--- src/rtl/mult_div_unit.sv ---
// mult_div_unit: iterative multiply/divide unit with HI/LO result registers (one step per cycle).
// The restoring divider is compiled in only when MULT_DIV_UNIT_DIV_EN is defined.
module mult_div_unit #(
    parameter int WIDTH = 32
) (
    input  logic             clk,
    input  logic             reset,
    input  logic             start,
    input  logic [2:0]       op,
    input  logic [WIDTH-1:0] a,
    input  logic [WIDTH-1:0] b,
    output logic             busy,
    output logic             done,
    output logic [WIDTH-1:0] hi,
    output logic [WIDTH-1:0] lo
);
    // state  | meaning
    // S_IDLE | waiting for start; MTHI/MTLO/no-op complete here
    // S_MUL  | one shift-add step per cycle on magnitudes
    // S_DIV  | one restoring-division step per cycle on magnitudes
    // S_FIX  | sign correction and HI/LO write-back
    localparam int         CW      = $clog2(WIDTH);
    localparam logic [2:0] OP_MTHI = 3'b100;
    localparam logic [2:0] OP_MTLO = 3'b101;

    typedef enum logic [1:0] {S_IDLE, S_MUL, S_DIV, S_FIX} state_t;
    state_t r_state, w_next;

    logic [CW-1:0]      r_cnt;
    logic [2*WIDTH-1:0] r_p;
    logic [WIDTH-1:0]   r_ma;
    logic [WIDTH-1:0]   r_hi;
    logic [WIDTH-1:0]   r_lo;
    logic               r_neg;
    logic               r_done;
    logic               w_accept;
    logic               w_is_mul;
    logic               w_signed;
    logic               w_busy;
    logic [WIDTH-1:0]   w_abs_a;
    logic [WIDTH-1:0]   w_abs_b;
    logic [WIDTH:0]     w_sum;
`ifdef MULT_DIV_UNIT_DIV_EN
    logic [WIDTH-1:0]   r_mb;
    logic [WIDTH-1:0]   r_a;
    logic [WIDTH-1:0]   r_rem;
    logic [WIDTH-1:0]   r_q;
    logic               r_neg_r;
    logic               r_bzero;
    logic               r_is_div;
    logic               w_is_div;
    logic [WIDTH:0]     w_trial;
`endif

    assign w_accept = start && (r_state == S_IDLE);
    assign w_is_mul = (op[2:1] == 2'b00);
    assign w_signed = ~op[0];
    assign w_abs_a  = (w_signed && a[WIDTH-1]) ? (~a + WIDTH'(1)) : a;
    assign w_abs_b  = (w_signed && b[WIDTH-1]) ? (~b + WIDTH'(1)) : b;
    // Upper half accumulates the multiplicand; multiplier bits shift out of the lower half.
    assign w_sum    = {1'b0, r_p[2*WIDTH-1:WIDTH]} + {1'b0, {WIDTH{r_p[0]}} & r_ma};
`ifdef MULT_DIV_UNIT_DIV_EN
    assign w_is_div = (op[2:1] == 2'b01);
    assign w_trial  = {r_rem, r_q[WIDTH-1]} - {1'b0, r_mb};
`endif

    always_ff @(posedge clk) begin
        if (reset) r_state <= S_IDLE;
        else       r_state <= w_next;
    end

    always_comb begin
        w_next = r_state;
        case (r_state)
            S_IDLE: begin
                if (w_accept && w_is_mul) w_next = S_MUL;
`ifdef MULT_DIV_UNIT_DIV_EN
                else if (w_accept && w_is_div) w_next = S_DIV;
`endif
            end
            S_MUL, S_DIV: if (r_cnt == '0) w_next = S_FIX;
            S_FIX:        w_next = S_IDLE;
            default:      w_next = S_IDLE;
        endcase
    end

    always_comb begin
        w_busy = (r_state != S_IDLE);
    end

    always_ff @(posedge clk) begin
        if (reset) begin
            r_cnt    <= '0;
            r_p      <= '0;
            r_ma     <= '0;
            r_hi     <= '0;
            r_lo     <= '0;
            r_neg    <= 1'b0;
            r_done   <= 1'b0;
`ifdef MULT_DIV_UNIT_DIV_EN
            r_mb     <= '0;
            r_a      <= '0;
            r_rem    <= '0;
            r_q      <= '0;
            r_neg_r  <= 1'b0;
            r_bzero  <= 1'b0;
            r_is_div <= 1'b0;
`endif
        end else begin
            r_done <= 1'b0;
            case (r_state)
                S_IDLE: begin
                    if (start) begin
                        r_cnt <= CW'(WIDTH - 1);
                        r_p   <= {{WIDTH{1'b0}}, w_abs_b};
                        r_ma  <= w_abs_a;
                        r_neg <= w_signed & (a[WIDTH-1] ^ b[WIDTH-1]);
`ifdef MULT_DIV_UNIT_DIV_EN
                        r_mb     <= w_abs_b;
                        r_a      <= a;
                        r_rem    <= '0;
                        r_q      <= w_abs_a;
                        r_neg_r  <= w_signed & a[WIDTH-1];
                        r_bzero  <= (b == '0);
                        r_is_div <= w_is_div;
`endif
                        if (op == OP_MTHI) begin
                            r_hi   <= a;
                            r_done <= 1'b1;
                        end else if (op == OP_MTLO) begin
                            r_lo   <= a;
                            r_done <= 1'b1;
                        end else if (op[2:1] == 2'b11) begin
                            r_done <= 1'b1;
                        end
`ifndef MULT_DIV_UNIT_DIV_EN
                        else if (op[2:1] == 2'b01) begin
                            r_done <= 1'b1;
                        end
`endif
                    end
                end
                S_MUL: begin
                    r_p   <= {w_sum, r_p[WIDTH-1:1]};
                    r_cnt <= r_cnt - CW'(1);
                end
`ifdef MULT_DIV_UNIT_DIV_EN
                S_DIV: begin
                    if (!w_trial[WIDTH]) begin
                        r_rem <= w_trial[WIDTH-1:0];
                        r_q   <= {r_q[WIDTH-2:0], 1'b1};
                    end else begin
                        r_rem <= {r_rem[WIDTH-2:0], r_q[WIDTH-1]};
                        r_q   <= {r_q[WIDTH-2:0], 1'b0};
                    end
                    r_cnt <= r_cnt - CW'(1);
                end
`endif
                S_FIX: begin
                    r_done <= 1'b1;
`ifdef MULT_DIV_UNIT_DIV_EN
                    if (r_is_div) begin
                        // Divide by zero reports the raw dividend, not the magnitude.
                        if (r_bzero) begin
                            r_hi <= r_a;
                            r_lo <= '1;
                        end else begin
                            r_lo <= r_neg   ? (~r_q + WIDTH'(1))   : r_q;
                            r_hi <= r_neg_r ? (~r_rem + WIDTH'(1)) : r_rem;
                        end
                    end else
`endif
                    {r_hi, r_lo} <= r_neg ? (~r_p + (2*WIDTH)'(1)) : r_p;
                end
                default: ;
            endcase
        end
    end

    assign busy = w_busy;
    assign done = r_done;
    assign hi   = r_hi;
    assign lo   = r_lo;

endmodule

--- config.mk ---
export PLATFORM = ihp-sg13g2
export DESIGN_NAME = mult_div_unit
export DESIGN_NICKNAME = d
export VERILOG_FILES = /design/src/rtl/mult_div_unit.sv
export SDC_FILE = /design/constraint.sdc
export NUM_CORES = 1
export LEC_CHECK = 0
export ABC_CLOCK_PERIOD_IN_PS = 2700
export BUFFER_PORTS_ARGS = -buffer_cell sg13g2_buf_2
export CORE_ASPECT_RATIO = 0.5
export CORE_MARGIN = 20
export CORE_UTILIZATION = 55
export DETAILED_ROUTE_END_ITERATION = 8
export PLACE_DENSITY = 0.79
export SLEW_MARGIN = 20
export SYNTH_ARGS = -nofsm -noshare
export SYNTH_HDL_FRONTEND = slang
export SYNTH_SLANG_ARGS = --single-unit
--- constraint.sdc ---
create_clock -name clk -period 2.7 [get_ports clk]
set_clock_uncertainty 0.15 [all_clocks]
set_input_delay 0.27 -clock clk [delete_from_list [all_inputs] [get_ports clk]]
set_output_delay 0.27 -clock clk [all_outputs]
set_load 0.01 [all_outputs]
Word level (Yosys, flattened, before mapping)
Cells that the tools add are included.
{"block": "word_totals", "ff_bits": 169, "latchBits": 0, "mem_bits_rw": 0, "rom_bits": 0, "in_bits": 70, "out_inout_bits": 66, "wordCells": 72, "n_memories": 0}
{"block": "classes", "add_sub_neg": 5, "mul": 0, "n_div": 0, "n_lt_le_gt_ge": 0, "n_eq_ne": 13, "n_shift": 0, "muxes": 23, "bitwise": 7, "reduce_logical": 16}
{"operator": "$mux W32", "count": 7}
{"operator": "$mux W64", "count": 2}
{"operator": "$pmux W32 S2", "count": 2}
{"operator": "$pmux W64 S2", "count": 1}
{"operator": "$add A32 B1 Y32 const B", "count": 2}
{"operator": "$add A64 B1 Y64 const B", "count": 1}
{"operator": "$not A32 Y32", "count": 2}
{"operator": "$not A64 Y64", "count": 1}
{"operator": "$add A32 B32 Y33", "count": 1}
{"operator": "$and A32 B32 Y32", "count": 1}
{"operator": "$pmux W5 S2", "count": 1}
{"operator": "$eq A2 B2 Y1 const B", "count": 3}
{"operator": "$eq A3 B3 Y1 const B", "count": 2}
{"operator": "$ne A2 B1 Y1 const B", "count": 3}
{"operator": "$ne A2 B2 Y1 const B", "count": 3}
{"operator": "$pmux W2 S3", "count": 1}
{"operator": "$reduce_and A2 Y1", "count": 3}
{"operator": "$reduce_bool A2 Y1", "count": 3}
{"operator": "$logic_not A5 Y1", "count": 1}
{"operator": "$mux W1", "count": 5}
{"operator": "$mux W5", "count": 1}
{"operator": "$sub A5 B1 Y5 const B", "count": 1}
{"operator": "$eq A2 B1 Y1 const B", "count": 2}
{"operator": "$logic_and A1 B1 Y1", "count": 4}
{"operator": "other kinds (9)", "count": 11}

Depth between registers and ports, before layout
Gate-level depths: netlist of the first run.
{"block": "logic_depth", "ltp_word": 7, "depth_mapped": 23}

Worst setup path after synthesis of the first run
No wires, ideal clock.
{"block": "synth_path", "path_kind": "in2reg", "from": "input port b[0]", "to": "register r_p[30]", "setup_ns": 0.138, "t_arrival_ns": 2.703, "setup_slack_ns": -0.291, "cell_stages": 22, "path_buffers": 8, "path_cell_list": "buf_2 -> nor4_2 -> nand4_1 -> or4_1 -> buf_1 -> or4_1 -> buf_1 -> or3_1 -> buf_2 -> or4_1 -> buf_2 -> nor3_2 -> nand2b_1 -> or2_1 -> buf_2 -> or3_1 -> buf_2 -> or4_1 -> buf_1 -> o21ai_1 -> xor2_1 -> a221oi_1"}
{"block": "synth_between", "elab_chain_len": 5}
{"element": "start, declared", "line_no": "11", "source": "input logic [WIDTH-1:0] b,"}
{"element": "$not A32 Y32", "line_no": "59", "source": "assign w_abs_b = (w_signed && b[WIDTH-1]) ? (~b + WIDTH'(1)) : b;"}
{"element": "$add A32 B1 Y32", "line_no": "59"}
{"element": "$mux W32", "line_no": "59"}
{"element": "$mux W64", "line_no": "113", "source": "if (start) begin"}
{"element": "$pmux W64 S2", "line_no": "111", "source": "case (r_state)"}
{"element": "end signal, assigned", "line_no": "115", "source": "r_p <= {{WIDTH{1'b0}}, w_abs_b};"}
{"element": "end signal, assigned", "line_no": "144", "source": "r_p <= {w_sum, r_p[WIDTH-1:1]};"}
{"element": "end, declared", "line_no": "30", "source": "logic [2*WIDTH-1:0] r_p;"}
Every way passes these cells. The select of a mux whose other input is x is not followed.
A chain may end at the register's enable or synchronous reset.

Final worst setup path of the first run
{"block": "layout_path", "from": "register r_p[2]", "to": "register r_hi[30] (netlist: hi[30])"}
{"block": "layout_between", "elab_chain_len": 4}
{"element": "$not A64 Y64", "line_no": "173", "source": "{r_hi, r_lo} <= r_neg ? (~r_p + (2*WIDTH)'(1)) : r_p;"}
{"element": "$add A64 B1 Y64", "line_no": "173"}
{"element": "$mux W64", "line_no": "173"}
{"element": "$pmux W32 S2", "line_no": "111"}
{"element": "end signal, assigned", "line_no": "173"}
{"element": "end, declared", "line_no": "32", "source": "logic [WIDTH-1:0] r_hi;"}
Every way passes these cells.

==> results.toml, run 1 <==
[sta]
finalSetupViolCount = 12
slew_headroom_pct = 84.1
worst_pin_slew_ps = 398
hold_viol = 0
rsz0062_at_grt = "yes"
fin_crit_sh_pct = 107
fmax_mhz = 347
holdWs_ps = 51.9
fin_crit_ps = 2880
final_max_slew_viol_count = 0
drv_fanout = 1
setup_ws_ps = -182

[global_route]
grt_pass1_vias = 12869
gr-total-overflow = 0
grt_max_degree = 17
grt_usage_pct = 12.3
antenna_found_initial = 0
grt_first_pass_wirelength_um = 88700

[clock_tree]
path_clk_slew_ps = 20
cts_inserted_buffers = 49
cts_tree = "built"
clk_path_buf_depth = 3
htree_levels = 5
clock-sinks = 169
clk-insertion-delay-late_ps = 290
cts_hold_buf = 0
root_buffer = "buf_16"

[pwr]
internal-power_uw = 6500
p_seq_share_pct = 45.0
power.share.combinational_pct = 9.9
powerDensity_nw_per_um2 = 285
p_switching_uw = 1650
fin_total_pwr_uw = 8150
swShare_pct = 20.2
irDropWorstVdd_uv = 4580
power_leakage_uw = 0.936
pwr-share-clk_pct = 45.1

[route]
drc = 0
highest_layer = "Metal5"
wire_per_inst_um = 27.0
drt_first_pass_iters = 5
drtAntennaViolNets = 0
drt_iter0_markers = 1020
vias_per_cell = 6.12
wl_metal3_um = 26900
routed_wl_um = 58800
wl_metal4_um = 3680
drt-metal2-wl_um = 28100
via_count = 13320

[placed_design]
port_buffers = 135
dp_hpwl_um = 45100
place_ws_ps = -51.0
gp_congestion = 0.526

[die]
core_um2 = 40700
die_h_um = 186
ios = 136
die_w_um = 332
num_tap_cells = 0
row_count = 37
die_area_um2 = 61700
initial_core_util_pct = 57.5

[worst_setup_path]
end_kind = "register"
critPathLaunchType = "register"
reg2reg_setup_slack_ps = -180
crit_type = "register to register"
path_buf_inv = 4
arrival_ps = 2890
crit_path_max_fanout = 3
slowest_delay_ps = 220
crit_chain = "or4_1, nor4_2, nand4_1, buf_2, nor4_2, nand4_1, buf_2, nor4_2, nand3_1, buf_4, nor2_2, nand3_1, nor3_2, nand3_1, buf_1, nand2_1, xnor2_1, nand2_1, a21oi_1"
cp.required_ps = 2700
cp_top_family = "simple AND/OR/NAND/NOR gates"
cpMaxStageDelayCell = "or4_1"

[cells_and_area]
nFillCells = 1976
final_nets = 2238
diodes = 0
multi_input_area_um2 = 12900
post-route-util_pct = 70.1
areaGrowthSynthToFinish_pct = 21.9
seqCellArea_um2 = 8280
drive_above_1_share_pct = 11.9

[min_path]
min_path_type = "input port to register"

[synthesis]
synth_seq_area_share_pct = 35.3
synth_area_um2 = 23400
synth.distinct_cells = 37
syn-instance-count = 1769
synth_seq_cells = 169
ys_warn_count = 1
avgSynthCellArea_um2 = 13.3

[run_status]
violations = "fanout limit, setup timing"
outcome = "finished with violations"

[run]
max_cap_violations = 0
-- stage by stage --
stage / TNS [ps] / area (um^2) / instances
after floorplan: -689 / 24700 / 1937
after global placement: -9.01 / 25900 / 2079
after global routing: -5290 / 28600 / 2175
after CTS: -13.1 / 28500 / 2179
after detailed placement: -185 / 25900 / 2079
final: -1030 / 28600 / 2175
-- cell families (layout without fill, tap and decap cells) --
kind of cell / count (synthesis) / count (layout) / share of synthesized area (%)
and+or+nand+nor: 651 / 651 / 24.1
AOI/OAI and AO/OA: 448 / 448 / 19.2
buffers and inverters: 317 / 555 / 10.0
xor gates and xnor gates: 182 / 182 / 11.3
DFF: 169 / 169 / 35.3
other: 1 / 169 / 0.0310
muxes: 1 / 1 / 0.0774
-- area by class of cell --
class                      count  share of cell area, %
clock inverter                 9                  0.171
timing repair buffer         434                   12.4
inverter                      63                   1.22
sequential                   169                   29.0
multi-input combinational   1282                   45.2
tie                          169                   4.29
clock buffer                  49                   7.78
-- power groups by stage --
stage	logic, uW	registers, uW	clock network (uW)
6_report	810	3670	3680
5_1_grt	889	3680	3780
4_1_cts	785	3660	3670
3_5_place_dp	759	3680	0
3_3_place_gp	746	3680	0
2_1_floorplan	591	3610	0
-- cells in the mapped netlist --
library cell	instances	area (um^2)
a21o_1	12	152
nand2_1	194	1410
tiehi	1	7.26
or2_1	27	245
a21oi_1	131	1190
dfrbpq_1	169	8280
inv_1	63	343
nor4_1	10	109
nor2b_1	17	154
buf_4	9	131
xor2_1	29	421
nor2_1	178	1290
buf_2	13	118
a21oi_2	1	14.5
and4_1	4	58.1
and2_1	39	354
buf_16	1	45.4
nand4_1	22	240
nand3b_1	4	50.8
buf_8	2	47.2
or4_1	8	116
o21ai_1	148	1340
a22oi_1	125	1360
nand3_1	37	336
or3_1	14	178
and3_1	17	216
mux2_1	1	18.1
xnor2_1	153	2220
nand2b_1	15	136
nor3_1	48	435
nand2b_2	1	14.5
nor4_2	10	218
nand2_2	2	21.8
nor3_2	3	49.0
a221oi_1	31	450
buf_1	229	1660
nor2_2	1	10.9
-- cells in the final DEF (no fill, tap or decap), drive strengths merged, types with 31 or more instances in the layout --
cell | synthesis | routed
buf | 254 | 483
nand2 | 196 | 196
nor2 | 179 | 179
dfrbpq | 169 | 169
tiehi | 1 | 169
xnor2 | 153 | 153
o21ai | 148 | 148
a21oi | 132 | 132
a22oi | 125 | 125
inv | 63 | 72
nor3 | 51 | 51
and2 | 39 | 39
nand3 | 37 | 37
a221oi | 31 | 31
-- state kept, by name, summed over array words and instances, names as in the netlist --
register,cells
r_cnt,5
r_p,64
lo,32
r_state,2
hi,32
r_ma,32
r_neg,1
done,1
-- worst reg2reg max path, stage delays in order, from the launching register on --
cell and delay [ps]:
dfrbpq_1 170, or4_1 220, nor4_2 150, nand4_1 140, buf_2 110, nor4_2 150, nand4_1 160, buf_2 110
nor4_2 130, nand3_1 140, buf_4 110, nor2_2 70, nand3_1 160, nor3_2 190, nand3_1 150, buf_1 90
nand2_1 40, xnor2_1 110, nand2_1 90, a21oi_1 100
-- layer usage --
layer	vias up	GRT usage, %
Metal1	6705	-
Metal3	619	20.4
Metal4	16	0.456
Metal2	5980	29.3
Metal5	-	0
-- worst paths after layout --
path | start | end | depth (start not counted)
max | r_p[2] | hi[30] | 19
min | reset | r_ma[18] | 2
max reg2reg | r_p[2] | hi[30] | 19
min reg2reg | lo[0] | lo[0] | 2
-- repair_timing --
| item | 4_1_cts | 5_1_grt |
|---|---|---|
| setup endpoints to repair | 8 | 38 |
| endpoints found under the hold margin | 0 | 0 |
| setup buffers | 42 | 17 |
| cloned | 0 | 0 |
| resized for setup | 5 | 36 |
| pin swaps | 19 | 59 |
No activity file was read; power rests on OpenSTA's default activity.
==> run 2: changes to the inputs <==
--- a/config.mk
+++ b/config.mk
@@ -7,12 +7,11 @@
 export LEC_CHECK = 0
 export ABC_CLOCK_PERIOD_IN_PS = 2700
 export BUFFER_PORTS_ARGS = -buffer_cell sg13g2_buf_2
-export CORE_ASPECT_RATIO = 0.5
+export CORE_ASPECT_RATIO = 1.4
 export CORE_MARGIN = 20
 export CORE_UTILIZATION = 55
 export DETAILED_ROUTE_END_ITERATION = 8
-export PLACE_DENSITY = 0.79
-export SLEW_MARGIN = 20
+export PLACE_DENSITY = 0.84
 export SYNTH_ARGS = -nofsm -noshare
 export SYNTH_HDL_FRONTEND = slang
 export SYNTH_SLANG_ARGS = --single-unit
==> run 2 against run 1 <==
  * The run still ends with fanout limit, setup timing unresolved
  * Clock-buffer cell count unchanged
  * Combinational power is 6.8% higher
  * Utilization down 1.0 points
  * Critical path type unchanged
  * Via count grew 11%
  * Die area down 1.2%
  * Sequential share of layout area down 0.077 points
  * Worst setup slack improved by 73 ps
  * Fmax increased by 2.6%
  * Sequential cell count unchanged
  * Clock power is 29% lower
  * Cell count up 2.2%
  * Design area up 0.37%
==> results.toml, run 2 (same netlist as run 1, synthesis figures left out) <==
[run_status]
outcome = "finished with violations"
violations = "fanout limit, setup timing"

[die]
die_w_um = 214
ios = 136
die_area_um2 = 61000
row_count = 63
die_h_um = 284
num_tap_cells = 0
core_um2 = 41500
initial_core_util_pct = 56.5

[cells_and_area]
instances_no_fill = 2222
drive_above_1_share_pct = 13.1
layout_common_cells = "295 x buf_1, 180 x nand2_1, 175 x nor2_1"
diodes = 0
largest_reg_flops = 64
nFillCells = 1899
max_flop_register = "r_p"
areaGrowthSynthToFinish_pct = 22.3
final_nets = 2285
mostFrequentLayoutCell = "buf_1"

[pwr]
irDropWorstVdd_uv = 4740
powerDensity_nw_per_um2 = 249
power_leakage_uw = 1.00

[route]
via_count = 14736
drt-metal2-wl_um = 30500
drtAntennaViolNets = 0
drt_first_pass_iters = 5
drc = 0
wl_metal4_um = 8650
vias_per_cell = 6.63
routed_wl_um = 62400
drt_iter0_markers = 1541
wire_per_inst_um = 28.1
wl_metal3_um = 23200

[clock_tree]
path_clk_slew_ps = 30
clk_path_buf_depth = 3
cts_tree = "built"
clk-insertion-delay-late_ps = 380
htree_levels = 5
cts_inserted_buffers = 49
root_buffer = "buf_8"
clock-sinks = 169

[placed_design]
port_buffers = 135
place_inst = 2099
dp_hpwl_um = 47200
gp_congestion = 0.577

[min_path]
min_path_type = "input port to register"
hold_depth = 4

[sta]
fin_crit_ps = 2810
final_max_slew_viol_count = 0
drv_fanout = 1
finalSetupViolCount = 8
worst_pin_slew_ps = 493
holdWs_ps = 28.5
fin_setup_tns_ps = -401
hold_viol = 0
setup_ws_ps = -109
slew_headroom_pct = 80.3
fmax_mhz = 356
rsz0062_at_grt = "yes"
fin_crit_sh_pct = 104

[global_route]
grt_usage_pct = 13.0
grt_pass1_vias = 13149
antenna_found_initial = 0
grt_first_pass_wirelength_um = 91700
grt_max_degree = 17
gr-total-overflow = 0

[worst_setup_path]
arrival_ps = 2890
r2r_cells = 17
end_kind = "register"
crit_path_max_fanout = 7
critPathLaunchType = "register"
crit_type = "register to register"
cp.required_ps = 2780

[run]
max_cap_violations = 0
==> run 2: cell types whose count changed in the layout (fill, tap and decap cells not counted), sizes merged <==
cell         previous run  this run
buf                   483       521
dlygate4sd2             0         2
dlygate4sd3             0         7
==> run 2: report_power, final <==
group | internal [uW] | switching [uW]
clock | 1770 | 863
combinational | 332 | 532
sequential | 3560 | 97.1
total | 5660 | 1490
==> run 2: final cells by class <==
type	count	area, um^2	area share [%]
Multi-Input combinational cell	1282	13000	45.3
Sequential cell	169	8290	28.9
Timing Repair Buffer	481	4250	14.8
Clock buffer	49	1500	5.25
Tie cell	169	1230	4.28
Inverter	63	352	1.23
Clock inverter	9	49.0	0.171
==> run 2: critical path: stages (launching register included) <==
cell and delay, ps:
dfrbpq_2 220, buf_1 130, a22oi_1 110, o21ai_1 130, a21o_1 160, a21oi_1 150
o21ai_1 120, a221oi_1 150, o21ai_1 120, o21ai_1 150, a221oi_1 70, buf_2 120
o21ai_1 110, nand4_1 200, a221oi_1 250, nand2_1 100, xor2_1 120, o21ai_1 110
==> run 2: per-layer routing <==
metal	global-route usage (%)	part of all wire (%)
Metal2	34.8	49
Metal3	17.1	37
Metal4	2.16	14
Metal5	0	0.0080
==> run 2: metrics by stage <==
| step | total power (uW) | area (um^2) | utilization [%] | setup WS, ps |
|---|---|---|---|---|
| after global routing | 7330 | 28700 | 69.1 | -270 |
| after detailed placement | 4450 | 26000 | 62.7 | -162 |
| after floorplan | 4200 | 24700 | - | -241 |
| after global placement | 4420 | 26000 | 62.7 | -90.3 |
| final | 7150 | 28700 | 69.1 | -109 |
| after CTS | 7080 | 28100 | 67.8 | -67.9 |
==> run 2: what timing repair did <==
action	4_1_cts	5_1_grt
pin swaps	29	92
resized for setup	18	77
hold buffers	9	0
endpoints found under the hold margin	10	0
setup buffers	41	32
setup endpoints to repair	21	48
==> run 2: path summary, 6_finish.rpt <==
| path | start | end | slack, ps |
|---|---|---|---|
| setup / recovery | r_ma[16] | r_p[61] | -110 |
| hold / removal | b[24] | r_p[24] | 30 |
| setup reg to reg | r_ma[16] | r_p[61] | -110 |
| hold reg to reg | lo[2] | lo[2] | 150 |
==> run 3: changes to the inputs <==
--- a/config.mk
+++ b/config.mk
@@ -6,11 +6,13 @@
 export NUM_CORES = 1
 export LEC_CHECK = 0
 export ABC_CLOCK_PERIOD_IN_PS = 2700
-export BUFFER_PORTS_ARGS = -buffer_cell sg13g2_buf_2
+export BUFFER_PORTS_ARGS = -buffer_cell sg13g2_buf_1
 export CORE_ASPECT_RATIO = 1.4
 export CORE_MARGIN = 20
 export CORE_UTILIZATION = 55
+export CTS_CLUSTER_SIZE = 6
 export DETAILED_ROUTE_END_ITERATION = 8
+export GPL_ROUTABILITY_DRIVEN = 0
 export PLACE_DENSITY = 0.84
 export SYNTH_ARGS = -nofsm -noshare
 export SYNTH_HDL_FRONTEND = slang
==> run 3 against run 2 <==
  * The flow still finishes with violations (fanout limit, setup timing)
  * Power fell by 0.42%
  * Clock power barely moved
  * Worst hold slack barely moved
  * Design area fell by 1.1%
  * Sequential share of layout area rose by 0.31 points
  * Critical path depth rose by 9
  * Global-route usage fell by 0.15 points
  * Routed wire length fell by 1.4%
  * Utilization fell by 0.74 points
  * Sequential cell count did not move
==> results.toml, run 3 (same netlist as run 1, synthesis figures left out) <==
[route]
drt_first_pass_iters = 5
wire_per_inst_um = 27.4
vias_per_cell = 6.51
drc = 0
via_count = 14624
wl_metal4_um = 8140
wl_metal3_um = 22800
drtAntennaViolNets = 0
drt_iter0_markers = 1281
routed_wl_um = 61600
drt-metal2-wl_um = 30500

[worst_setup_path]
r2r-start = "r_p[0]"
critPathLaunchType = "register"
arrival_ps = 2930
cp_common_cell = "buf_1"
end_kind = "register"
crit_type = "register to register"
slowest_delay_ps = 250
cp.required_ps = 2800
critPathLaunch = "r_p[0]"
cpMaxStageDelayCell = "or4_1"
crit_path_max_fanout = 8

[cells_and_area]
max_flop_register = "r_p"
diodes = 0
final_nets = 2309
nFillCells = 1919
seqCellArea_um2 = 8290
areaGrowthSynthToFinish_pct = 21.0
mostFrequentLayoutCell = "buf_1"
layout_common_cells = "458 x buf_1, 183 x nand2_1, 174 x nor2_1"
drive_above_1_share_pct = 6.50
multi_input_area_um2 = 13000
largest_reg_flops = 64

[sta]
finalSetupViolCount = 7
fin_crit_sh_pct = 105
drv_fanout = 1
hold_viol = 0
fin_crit_ps = 2830
rsz0062_at_grt = "yes"
holdWs_ps = 28.6
final_max_slew_viol_count = 0
slew_headroom_pct = 79.0
worst_pin_slew_ps = 526
fmax_mhz = 353
setup_ws_ps = -130

[clock_tree]
htree_levels = 5
clock-sinks = 169
path_clk_slew_ps = 30
root_buffer = "buf_8"
clk_path_buf_depth = 3
cts_inserted_buffers = 49
clk-insertion-delay-late_ps = 380
cts_tree = "built"

[pwr]
fin_total_pwr_uw = 7120
irDropWorstVdd_uv = 6840
powerDensity_nw_per_um2 = 251
power_leakage_uw = 1.00

[min_path]
holdCritStartpoint = "b[27]"
min_path_type = "input port to register"

[die]
initial_core_util_pct = 56.5
num_tap_cells = 0
ios = 136
row_count = 63
die_h_um = 284
core_um2 = 41500
die_w_um = 214
die_area_um2 = 61000

[run]
max_cap_violations = 0

[global_route]
antenna_found_initial = 0
gr-total-overflow = 0
grt_pass1_vias = 13062
grt_first_pass_wirelength_um = 90600
grt_max_degree = 17
grt_usage_pct = 12.9

[placed_design]
dp_hpwl_um = 46800
port_buffers = 135

[run_status]
outcome = "finished with violations"
violations = "fanout limit, setup timing"
run 3: worst paths after layout:
check            end  slack (ps)  cells past startpoint
max          r_p[52]        -130                     26
min          r_p[27]          30                      3
max reg2reg  r_p[52]        -130                     26
min reg2reg    lo[3]         150                      2
run 3: cell type report:
cell class                 count  share of cell area (%)
multi-input combinational   1282                    45.7
sequential                   169                    29.2
timing repair buffer         505                    14.0
clock buffer                  49                    5.30
tie                          169                    4.32
inverter                      63                    1.22
clock inverter                 9                   0.173
run 3: worst max-delay path, delay by kind of cell (launching register included):
family                 cells  cell delay (ps)
AO/OA/AOI/OAI              2              180
XOR/XNOR                   1              120
buffers and inverters     17             1320
flip-flops                 1              240
AND/OR/NAND/NOR            6              680
run 3: stage by stage:
| step | area [um^2] | setup WS [ps] | std cells | util [%] | setup TNS (ps) |
|---|---|---|---|---|---|
| finish | 28400 | -130 | 2246 | 68.4 | -407 |
| global route | 28400 | -384 | 2246 | 68.4 | -3070 |
| CTS | 27800 | -7.82 | 2211 | 67.0 | -7.82 |
| detailed placement | 25900 | -111 | 2120 | 62.5 | -623 |
| global placement | 25900 | -21.0 | 2120 | 62.5 | -26.3 |
| floorplan | 24700 | -241 | 1937 | - | -689 |
run 3: per-layer routing:
metal | part of all wire [%] | global-route usage, % | vias to the layer above
Metal1 | - | - | 6870
Metal3 | 37 | 16.9 | 1077
Metal2 | 50 | 34.3 | 6657
Metal4 | 13 | 2.24 | 20
Metal5 | 0.20 | 0 | -
run 3: timing repair:
action,CTS,global route
setup endpoints to repair,10,39
cloned,0,0
hold endpoints to repair,8,0
pin swaps,10,61
resized for setup,6,60
hold buffers,6,0
setup buffers,27,42
run 3: report_power, final:
group | internal, uW | switching, uW
Combinational | 311 | 525
Clock | 1770 | 861
Sequential | 3560 | 96.6
Total | 5640 | 1480
